===== src/rtl/mod_adsr_envelope.sv =====
// ADSR envelope generator: unsigned fixed-point gain (1.0 = 1 << INPUT_POINT) updated once per i_tick.
// Define ENV_PEAK_HOLD_EN to add a HOLD state at the peak, lasting i_hold_ticks ticks.
module mod_adsr_envelope #(
  parameter int INPUT_WIDTH = 32,
  parameter int INPUT_POINT = 8
) (
  input  logic                   i_clk,
  input  logic                   i_rst,
  input  logic                   i_tick,
  input  logic                   i_gate,
  input  logic [INPUT_WIDTH-1:0] i_attack_step,
  input  logic [INPUT_WIDTH-1:0] i_decay_step,
  input  logic [INPUT_WIDTH-1:0] i_sustain_level,
  input  logic [INPUT_WIDTH-1:0] i_release_step,
  input  logic [15:0]            i_hold_ticks,
  output logic [INPUT_WIDTH-1:0] o_env,
  output logic                   o_valid,
  output logic                   o_active,
  output logic [2:0]             o_state
);

  typedef enum logic [2:0] {
    ST_IDLE    = 3'd0,
    ST_ATTACK  = 3'd1,
    ST_HOLD    = 3'd2,
    ST_DECAY   = 3'd3,
    ST_SUSTAIN = 3'd4,
    ST_RELEASE = 3'd5
  } state_e;

  localparam logic [INPUT_WIDTH-1:0] ONE   = INPUT_WIDTH'(1) << INPUT_POINT;
  localparam logic [INPUT_WIDTH:0]   ONE_X = {1'b0, ONE};

`ifdef ENV_PEAK_HOLD_EN
  localparam state_e PEAK_NEXT = ST_HOLD;
  logic [15:0] cnt_q, cnt_d;
  logic [16:0] cnt_inc;
  assign cnt_inc = {1'b0, cnt_q} + 17'd1;
`else
  localparam state_e PEAK_NEXT = ST_DECAY;
  logic unused_hold_ticks;
  assign unused_hold_ticks = ^i_hold_ticks;
`endif

  state_e                 state_q, state_d;
  logic [INPUT_WIDTH-1:0] level_q, level_d;
  logic                   gate_q;
  logic                   valid_q;
  logic                   active_q;

  logic [INPUT_WIDTH-1:0] sustain_c;
  logic [INPUT_WIDTH:0]   attack_sum;
  logic [INPUT_WIDTH:0]   decay_floor;
  logic                   gate_rise;
  logic                   gate_fall;

  assign sustain_c   = (i_sustain_level > ONE) ? ONE : i_sustain_level;
  // One extra bit so neither the attack sum nor the decay comparison can wrap.
  assign attack_sum  = {1'b0, level_q} + {1'b0, i_attack_step};
  assign decay_floor = {1'b0, sustain_c} + {1'b0, i_decay_step};
  assign gate_rise   = i_gate & ~gate_q;
  assign gate_fall   = ~i_gate & gate_q;

  always_comb begin
    // NOTE: every combinational output gets a default first so no path infers a latch.
    state_d = state_q;
    level_d = level_q;
`ifdef ENV_PEAK_HOLD_EN
    cnt_d   = cnt_q;
`endif
    if (gate_rise && (state_q == ST_IDLE || state_q == ST_RELEASE)) begin
      state_d = ST_ATTACK;
    end else if (gate_fall && state_q != ST_IDLE && state_q != ST_RELEASE) begin
      state_d = ST_RELEASE;
    end else if (i_tick) begin
      unique case (state_q)
        ST_IDLE: level_d = '0;
        ST_ATTACK: begin
          if (attack_sum >= ONE_X) begin
            level_d = ONE;
            state_d = PEAK_NEXT;
          end else begin
            level_d = attack_sum[INPUT_WIDTH-1:0];
          end
        end
`ifdef ENV_PEAK_HOLD_EN
        ST_HOLD: begin
          level_d = ONE;
          if (cnt_inc >= {1'b0, i_hold_ticks}) state_d = ST_DECAY;
          else                                 cnt_d   = cnt_inc[15:0];
        end
`endif
        ST_DECAY: begin
          if ({1'b0, level_q} <= decay_floor) begin
            level_d = sustain_c;
            state_d = ST_SUSTAIN;
          end else begin
            level_d = level_q - i_decay_step;
          end
        end
        ST_SUSTAIN: level_d = sustain_c;
        ST_RELEASE: begin
          if (level_q <= i_release_step) begin
            level_d = '0;
            state_d = ST_IDLE;
          end else begin
            level_d = level_q - i_release_step;
          end
        end
        default: begin
          level_d = '0;
          state_d = ST_IDLE;
        end
      endcase
    end
`ifdef ENV_PEAK_HOLD_EN
    if (state_d != ST_HOLD) cnt_d = '0;
`endif
  end

  always_ff @(posedge i_clk) begin
    // NOTE: sequential state uses non-blocking assignments so all registers update together.
    if (i_rst) begin
      state_q  <= ST_IDLE;
      level_q  <= '0;
      gate_q   <= 1'b0;
      valid_q  <= 1'b0;
      active_q <= 1'b0;
`ifdef ENV_PEAK_HOLD_EN
      cnt_q    <= '0;
`endif
    end else begin
      state_q  <= state_d;
      level_q  <= level_d;
      gate_q   <= i_gate;
      valid_q  <= i_tick;
      active_q <= (state_d != ST_IDLE);
`ifdef ENV_PEAK_HOLD_EN
      cnt_q    <= cnt_d;
`endif
    end
  end

  assign o_env    = level_q;
  assign o_valid  = valid_q;
  assign o_active = active_q;
  assign o_state  = state_q;

endmodule


===== config.mk =====
export PLATFORM = asap7
export DESIGN_NAME = mod_adsr_envelope
export DESIGN_NICKNAME = d
export VERILOG_FILES = /design/src/rtl/mod_adsr_envelope.sv
export SDC_FILE = /design/constraint.sdc
export NUM_CORES = 1
export LEC_CHECK = 0
export ABC_AREA = 1
export BUFFER_PORTS_ARGS = -buffer_cell BUFx2_ASAP7_75t_R
export CAP_MARGIN = 0
export CORE_MARGIN = 1
export CORE_UTILIZATION = 60
export CORNER = BC
export CTS_CLUSTER_SIZE = 16
export DETAILED_ROUTE_END_ITERATION = 10
export PLACE_DENSITY_LB_ADDON = 0.12
export SETUP_SLACK_MARGIN = 20.0
export SYNTH_ARGS = -nofsm -noshare
export SYNTH_HDL_FRONTEND = slang
export SYNTH_SLANG_ARGS = --single-unit

===== constraint.sdc =====
# times in ps, capacitances in fF
create_clock -name i_clk -period 600 [get_ports i_clk]
set_clock_uncertainty 10 [all_clocks]
set_input_delay 60 -clock i_clk [delete_from_list [all_inputs] [get_ports i_clk]]
set_output_delay 60 -clock i_clk [all_outputs]
set_load 1 [all_outputs]

After elaboration in Yosys (flattened, before gate mapping)
Cells that the tools add are included.
{ "totals": {"register_bits": 38, "out_inout_bits": 37, "elab_cells": 45} }
{ "classes": {"add_sub_neg": 4, "order_cmp": 4, "eq_ne": 5, "mux": 12, "n_bitwise": 6, "n_reduce_logical": 9} }
{ "ops": {"columns": ["operator", "count"], "rows": [
  ["two-way mux 32 bit", 4],
  ["case mux 32 bit (4 select lines)", 1],
  ["adder 32 x 32 -> 33 bit", 2],
  ["subtractor 32 bit", 2],
  [">= comparator 33 x 9 -> 1 bit (second input constant)", 1],
  ["<= comparator 32 x 33 -> 1 bit", 1],
  ["greater-than comparator 32 x 9 -> 1 bit (second input constant)", 1],
  ["<= comparator 32 bit", 1],
  ["two-way mux 3 bit", 6],
  ["case mux 3 bit (4 select lines)", 1],
  ["equality test 3 bit (second input constant)", 2],
  ["nonzero test 3 bit", 2],
  ["inverter 1 bit", 4],
  ["equality test 3 x 1 -> 1 bit (second input constant)", 1],
  ["equality test 3 x 2 -> 1 bit (second input constant)", 1],
  ["logical AND 1 bit", 3],
  ["logical NOT 3 bit", 1],
  ["inequality test 3 bit (second input constant)", 1],
  ["AND reduction 3 bit", 1],
  ["AND 1 bit", 2],
  ["OR reduction 2 bit", 1],
  ["logical OR 1 bit", 1]
]} }

Longest topological paths before layout
{ "depth": {"ltp_word": 10, "depth_mapped": 30, "mapped_depth_nobuf": 30} }

Worst setup path before layout
OpenSTA, ideal clock, no wires.
{ "synth_path": {"path_type": "input-to-reg", "from": "input i_sustain_level[7]", "to": "register level_q[6], in the netlist o_env[6]", "setup_time_ps": 9.6, "arrival_time_ps": 506.1, "required_time_ps": 580.4, "setup_slack_ps": 74.3, "path_stages": 26, "path_buffers": 0, "cell_sequence": "NOR2x1 AND2x2 AOI21x1 NOR3x2 NAND2x1 INVx1 FAx1 INVx1 NAND2x1 AOI21x1 AOI21x1 OAI21x1 NAND2x1 NOR2x1 NOR3x1 NOR2x1 NAND2x1 NOR2x1 NAND3x1 NOR3x1 INVx1 OAI21x1 NAND2x1 OAI21x1 AOI21x1 AOI21x1"} }
{ "synth_between": {"elab_chain_cells": 6} }
{ "synth_rtl": {"columns": ["element", "line", "text"], "rows": [
  ["from (decl)", "13", "input logic [INPUT_WIDTH-1:0] i_sustain_level,"],
  ["greater-than comparator 32 x 9 -> 1 bit", "57", "assign sustain_c = (i_sustain_level > ONE) ? ONE : i_sustain_level;"],
  ["two-way mux 32 bit (*)", "57", null],
  ["adder 32 x 32 -> 33 bit", "60", "assign decay_floor = {1'b0, sustain_c} + {1'b0, i_decay_step};"],
  ["<= comparator 32 x 33 -> 1 bit", "94", "if ({1'b0, level_q} <= decay_floor) begin"],
  ["two-way mux 32 bit", "94", null],
  ["case mux 32 bit (4 select lines) (*)", "76", "unique case (state_q)"],
  ["to (signal assigned)", "134", "level_q <= level_d;"],
  ["to (decl)", "46", "logic [INPUT_WIDTH-1:0] level_q, level_d;"]
]} }
Mark *: on every way between the ends. The rest lies on a longest branch, timed or not.
A chain may end at the register's enable or synchronous reset.

Worst setup path in the final report
{ "layout_path": {"from": "input i_sustain_level[7]", "to": "register level_q[23], in the netlist o_env[23]"} }
The elaborated chain is that of the path after synthesis.

==> metrics.txt <==
# TYPE chip_impl_metric gauge
chip_impl_info{name="run_status",value="completed"} 1
chip_impl_metric{name="timing.reg2reg.worst_path_depth",unit=""} 23
chip_impl_metric{name="cts_hold_buffers",unit=""} 0
chip_impl_metric{name="postCtsSetupRepairBufs",unit=""} 0
chip_impl_metric{name="routed_wire_length_per_instance",unit="um"} 2.10
chip_impl_metric{name="critical_path_arrival",unit="ps"} 552
chip_impl_metric{name="starting_density",unit="%"} 60.7
chip_impl_info{name="grt_setup_unrepaired",value="no"} 1
chip_impl_info{name="setup.worst_path.start",value="i_sustain_level[7]"} 1
chip_impl_metric{name="yosys.area.top_type_share",unit="%"} 10.1
chip_impl_metric{name="routabilityCongestion",unit=""} 0.643
chip_impl_metric{name="max-slew-margin-rel",unit="%"} 46.2
chip_impl_metric{name="io_buffer_count",unit=""} 168
chip_impl_metric{name="htree_levels",unit=""} 2
chip_impl_metric{name="postSynth.asyncResetShare",unit="%"} 0
chip_impl_metric{name="finish.cell_count_without_fillers",unit=""} 1867
chip_impl_metric{name="drc",unit=""} 0
chip_impl_metric{name="global_route.usage.total",unit="%"} 13.2
chip_impl_info{name="criticalPathCategory",value="input port to flip-flop"} 1
chip_impl_metric{name="yosys_warnings",unit=""} 1
chip_impl_metric{name="finalCriticalPeriod",unit="ps"} 532
chip_impl_metric{name="fillers",unit=""} 1688
chip_impl_metric{name="powerDensity",unit="nW/um^2"} 3990
chip_impl_info{name="critPathCaptureType",value="flip-flop"} 1
chip_impl_info{name="cell_type_with_the_largest_total_area_after_synthesis",value="NOR2x1"} 1
chip_impl_metric{name="maxCapViolations",unit=""} 0
chip_impl_metric{name="finalWirelength",unit="um"} 3920
chip_impl_metric{name="design.core.area",unit="um^2"} 282
chip_impl_info{name="worst_path_most_repeated_cell",value="NOR2x2"} 1
chip_impl_metric{name="total_area_of_multi_input_combinational_cells",unit="um^2"} 145
chip_impl_metric{name="post_cts_resized",unit=""} 0
chip_impl_metric{name="syn_inst",unit=""} 1626
chip_impl_info{name="ys_top_cells_by_area",value="NOR2x1, XOR2x2, NAND2x1, AOI21x1, AND2x2"} 1
chip_impl_metric{name="synth.avg_cell_area",unit="um^2"} 0.105
chip_impl_metric{name="dr_total_vias",unit=""} 13700
chip_impl_metric{name="areaGrowthSynthToFinish",unit="%"} 7.21
chip_impl_metric{name="final_total_negative_setup_slack",unit="ps"} 0
chip_impl_metric{name="slowest_delay",unit="ps"} 35
chip_impl_metric{name="1st_iter_drt_viols",unit=""} 190
chip_impl_info{name="clock-root-buffer",value="BUFx4"} 1
chip_impl_metric{name="fp.dieW",unit="um"} 18.9
chip_impl_metric{name="detail-route-antenna-nets",unit=""} 0
chip_impl_metric{name="number_of_antenna_repair_diodes",unit=""} 0
chip_impl_metric{name="fin_nets",unit=""} 1897
chip_impl_metric{name="die_h",unit="um"} 18.9
chip_impl_metric{name="place.detailed.instances",unit=""} 1859
chip_impl_metric{name="finalHoldViolations",unit=""} 0
chip_impl_metric{name="vias_in_the_first_global_route",unit=""} 12700
chip_impl_metric{name="placementRows",unit=""} 62
chip_impl_info{name="setup.worst_path.start_class",value="input port"} 1
chip_impl_info{name="postSynth.topFlopCell",value="DFFHQNx1"} 1
chip_impl_metric{name="pin_count_of_the_biggest_net_entering_global_routing",unit=""} 35
chip_impl_metric{name="worst_ep_required_time",unit="ps"} 620
chip_impl_metric{name="numCtsBuffers",unit=""} 5
chip_impl_metric{name="synth_seq_cells",unit=""} 38
chip_impl_metric{name="regArea",unit="um^2"} 11.1
chip_impl_metric{name="irDropWorstVdd",unit="V"} 0.00138
chip_impl_metric{name="dr.pass1.iters",unit=""} 4
chip_impl_info{name="globalRoute.busiestLayer",value="M2"} 1
chip_impl_metric{name="r2r_setup_slack",unit="ps"} 71
chip_impl_metric{name="clock_latency_late_sink",unit="ps"} 44
chip_impl_metric{name="worst_hold_path.num_cells",unit=""} 3
chip_impl_info{name="cts_tree",value="done"} 1
chip_impl_info{name="worst_r2r_startpoint",value="o_env[1]"} 1
chip_impl_info{name="r2r_end",value="o_active"} 1
chip_impl_metric{name="timing.fmax",unit="GHz"} 1.88
chip_impl_metric{name="grt_overflow_total",unit=""} 0
chip_impl_metric{name="die_area",unit="um^2"} 357
chip_impl_metric{name="p_leak",unit="nW"} 126
chip_impl_metric{name="syn_area",unit="um^2"} 171
chip_impl_metric{name="setup_viol_count_final",unit=""} 0
chip_impl_metric{name="path_max_fanout",unit=""} 11
chip_impl_metric{name="ctsLongestPathBuffers",unit=""} 2
chip_impl_info{name="hp-class",value="input port to flip-flop"} 1
chip_impl_metric{name="groute.layer.m2.usage",unit="%"} 31.8
chip_impl_metric{name="synth.distinct_cells",unit=""} 40
chip_impl_metric{name="final_layout_size_suffix_gt1_share",unit="%"} 34.5
chip_impl_metric{name="fin_crit_sh",unit="%"} 88.7
chip_impl_metric{name="slew_viol_final",unit=""} 0
chip_impl_metric{name="route.detailed.vias_per_inst",unit=""} 7.33
chip_impl_metric{name="cts.clk_slew.worst_paths",unit="ps"} 19
chip_impl_metric{name="num_io_pins",unit=""} 185
chip_impl_metric{name="hpwl",unit="um"} 3470
chip_impl_metric{name="final.setup.worst_slack",unit="ps"} 67.7
chip_impl_info{name="worstSetupEndpoint",value="o_env[23]"} 1
chip_impl_metric{name="power_consumption",unit="uW"} 731
chip_impl_metric{name="m3_usage",unit="%"} 27.0
chip_impl_metric{name="grtUsagem4",unit="%"} 2.22
chip_impl_metric{name="ys_seq_area_share",unit="%"} 6.47
chip_impl_metric{name="mappedNetlistNets",unit=""} 1781
chip_impl_metric{name="clock_sink_count",unit=""} 38
chip_impl_info{name="cp_slowest_cell",value="XOR2x2"} 1
chip_impl_metric{name="grt_pass1_wl",unit="um"} 6210
chip_impl_metric{name="tightest_slew",unit="ps"} 172
chip_impl_metric{name="pre_cts_ws",unit="ps"} 31.1
routing by layer:
metal / wire [um] / vias up
M7: 0 / -
M6: 0 / 0
M1: - / 5475
M2: 1540 / 7320
M4: 380 / 100
M5: 117 / 0
M3: 1880 / 787
cells in the mapped netlist, types with 38 or more instances:
library cell / instances
AND2x2: 148
AND3x1: 42
AO21x1: 127
AOI21x1: 119
BUFx2: 64
DFFHQNx1: 38
INVx1: 214
NAND2x1: 175
NOR2x1: 197
OA21x2: 45
OAI21x1: 102
XNOR2x2: 71
XOR2x2: 105
flip-flops by register name, summed over array words and instances (netlist names):
register	flops
gate_q	1
o_active	1
o_env	32
o_state	3
o_valid	1
cells in the final DEF, fill, tap and decap left out, drive strengths merged, types with 4 or more instances in the layout:
master  synthesis  routed
INV           220     222
NOR2          208     208
NAND2         183     183
BUF            66     181
AND2          148     148
AO21          127     127
AOI21         119     119
XOR2          109     109
OAI21         102     102
XNOR2          71      71
OA21           45      45
AND3           42      42
DFFHQN         38      38
NAND3          29      29
NOR3           23      23
AOI22          13      13
AOI221         13      13
AND4           12      12
AO221          12      12
MAJ             8       8
FA              7       7
AOI211          5       5
OR2             4       4
OR3             4       4
worst min-delay path by stage:
stage | slack, ps | endpoint | startpoint
6_report | 19 | gate_q | i_gate
5_1_grt | 18 | gate_q | i_gate
4_1_cts | 18 | gate_q | i_gate
3_5_place_dp | 57 | o_env[15] | o_env[15]
3_3_place_gp | 57 | o_env[15] | o_env[15]
2_1_floorplan | 47 | o_env[15] | o_env[15]
through the flow:
| step | util, % | hold WS [ps] | area (um^2) |
|---|---|---|---|
| 2_1_floorplan | - | 47.2 | 171 |
| 3_3_place_gp | 64.8 | 56.5 | 183 |
| 3_5_place_dp | 64.8 | 57.3 | 183 |
| 4_1_cts | 65.1 | 18.1 | 184 |
| 5_1_grt | 65.1 | 17.7 | 184 |
| 6_report | 65.1 | 18.5 | 184 |
kinds of logic after synthesis:
family | synth area share [%]
AO/OA/AOI/OAI | 29.4
XOR/XNOR | 16.9
adder cells (fa/ha/maj) | 1.45
buffers and inverters | 8.57
flip-flops | 6.47
AND/OR/NAND/NOR | 37.2
final cells by class:
type,count,area share [%]
well taps,124,1.97
clock buffers,6,0.342
repair buffers,175,7.04
inverters,220,5.29
clock inverters,2,0.0794
multi-input cells,1302,79.2
flip-flops and latches,38,6.04
worst max-delay path, delay by kind of cell:
kind	cells	cell delay (ps)
and+or+nand+nor	14	234
AOI/OAI and AO/OA	5	105
buffers and inverters	5	75
xor gates and xnor gates	2	60
report_power, final:
group	internal [mW]	switching [mW]
Combinational	0.262	0.268
Sequential	0.108	0.0298
Clock	0.0258	0.0376
Power figures use the tool's default switching activity.
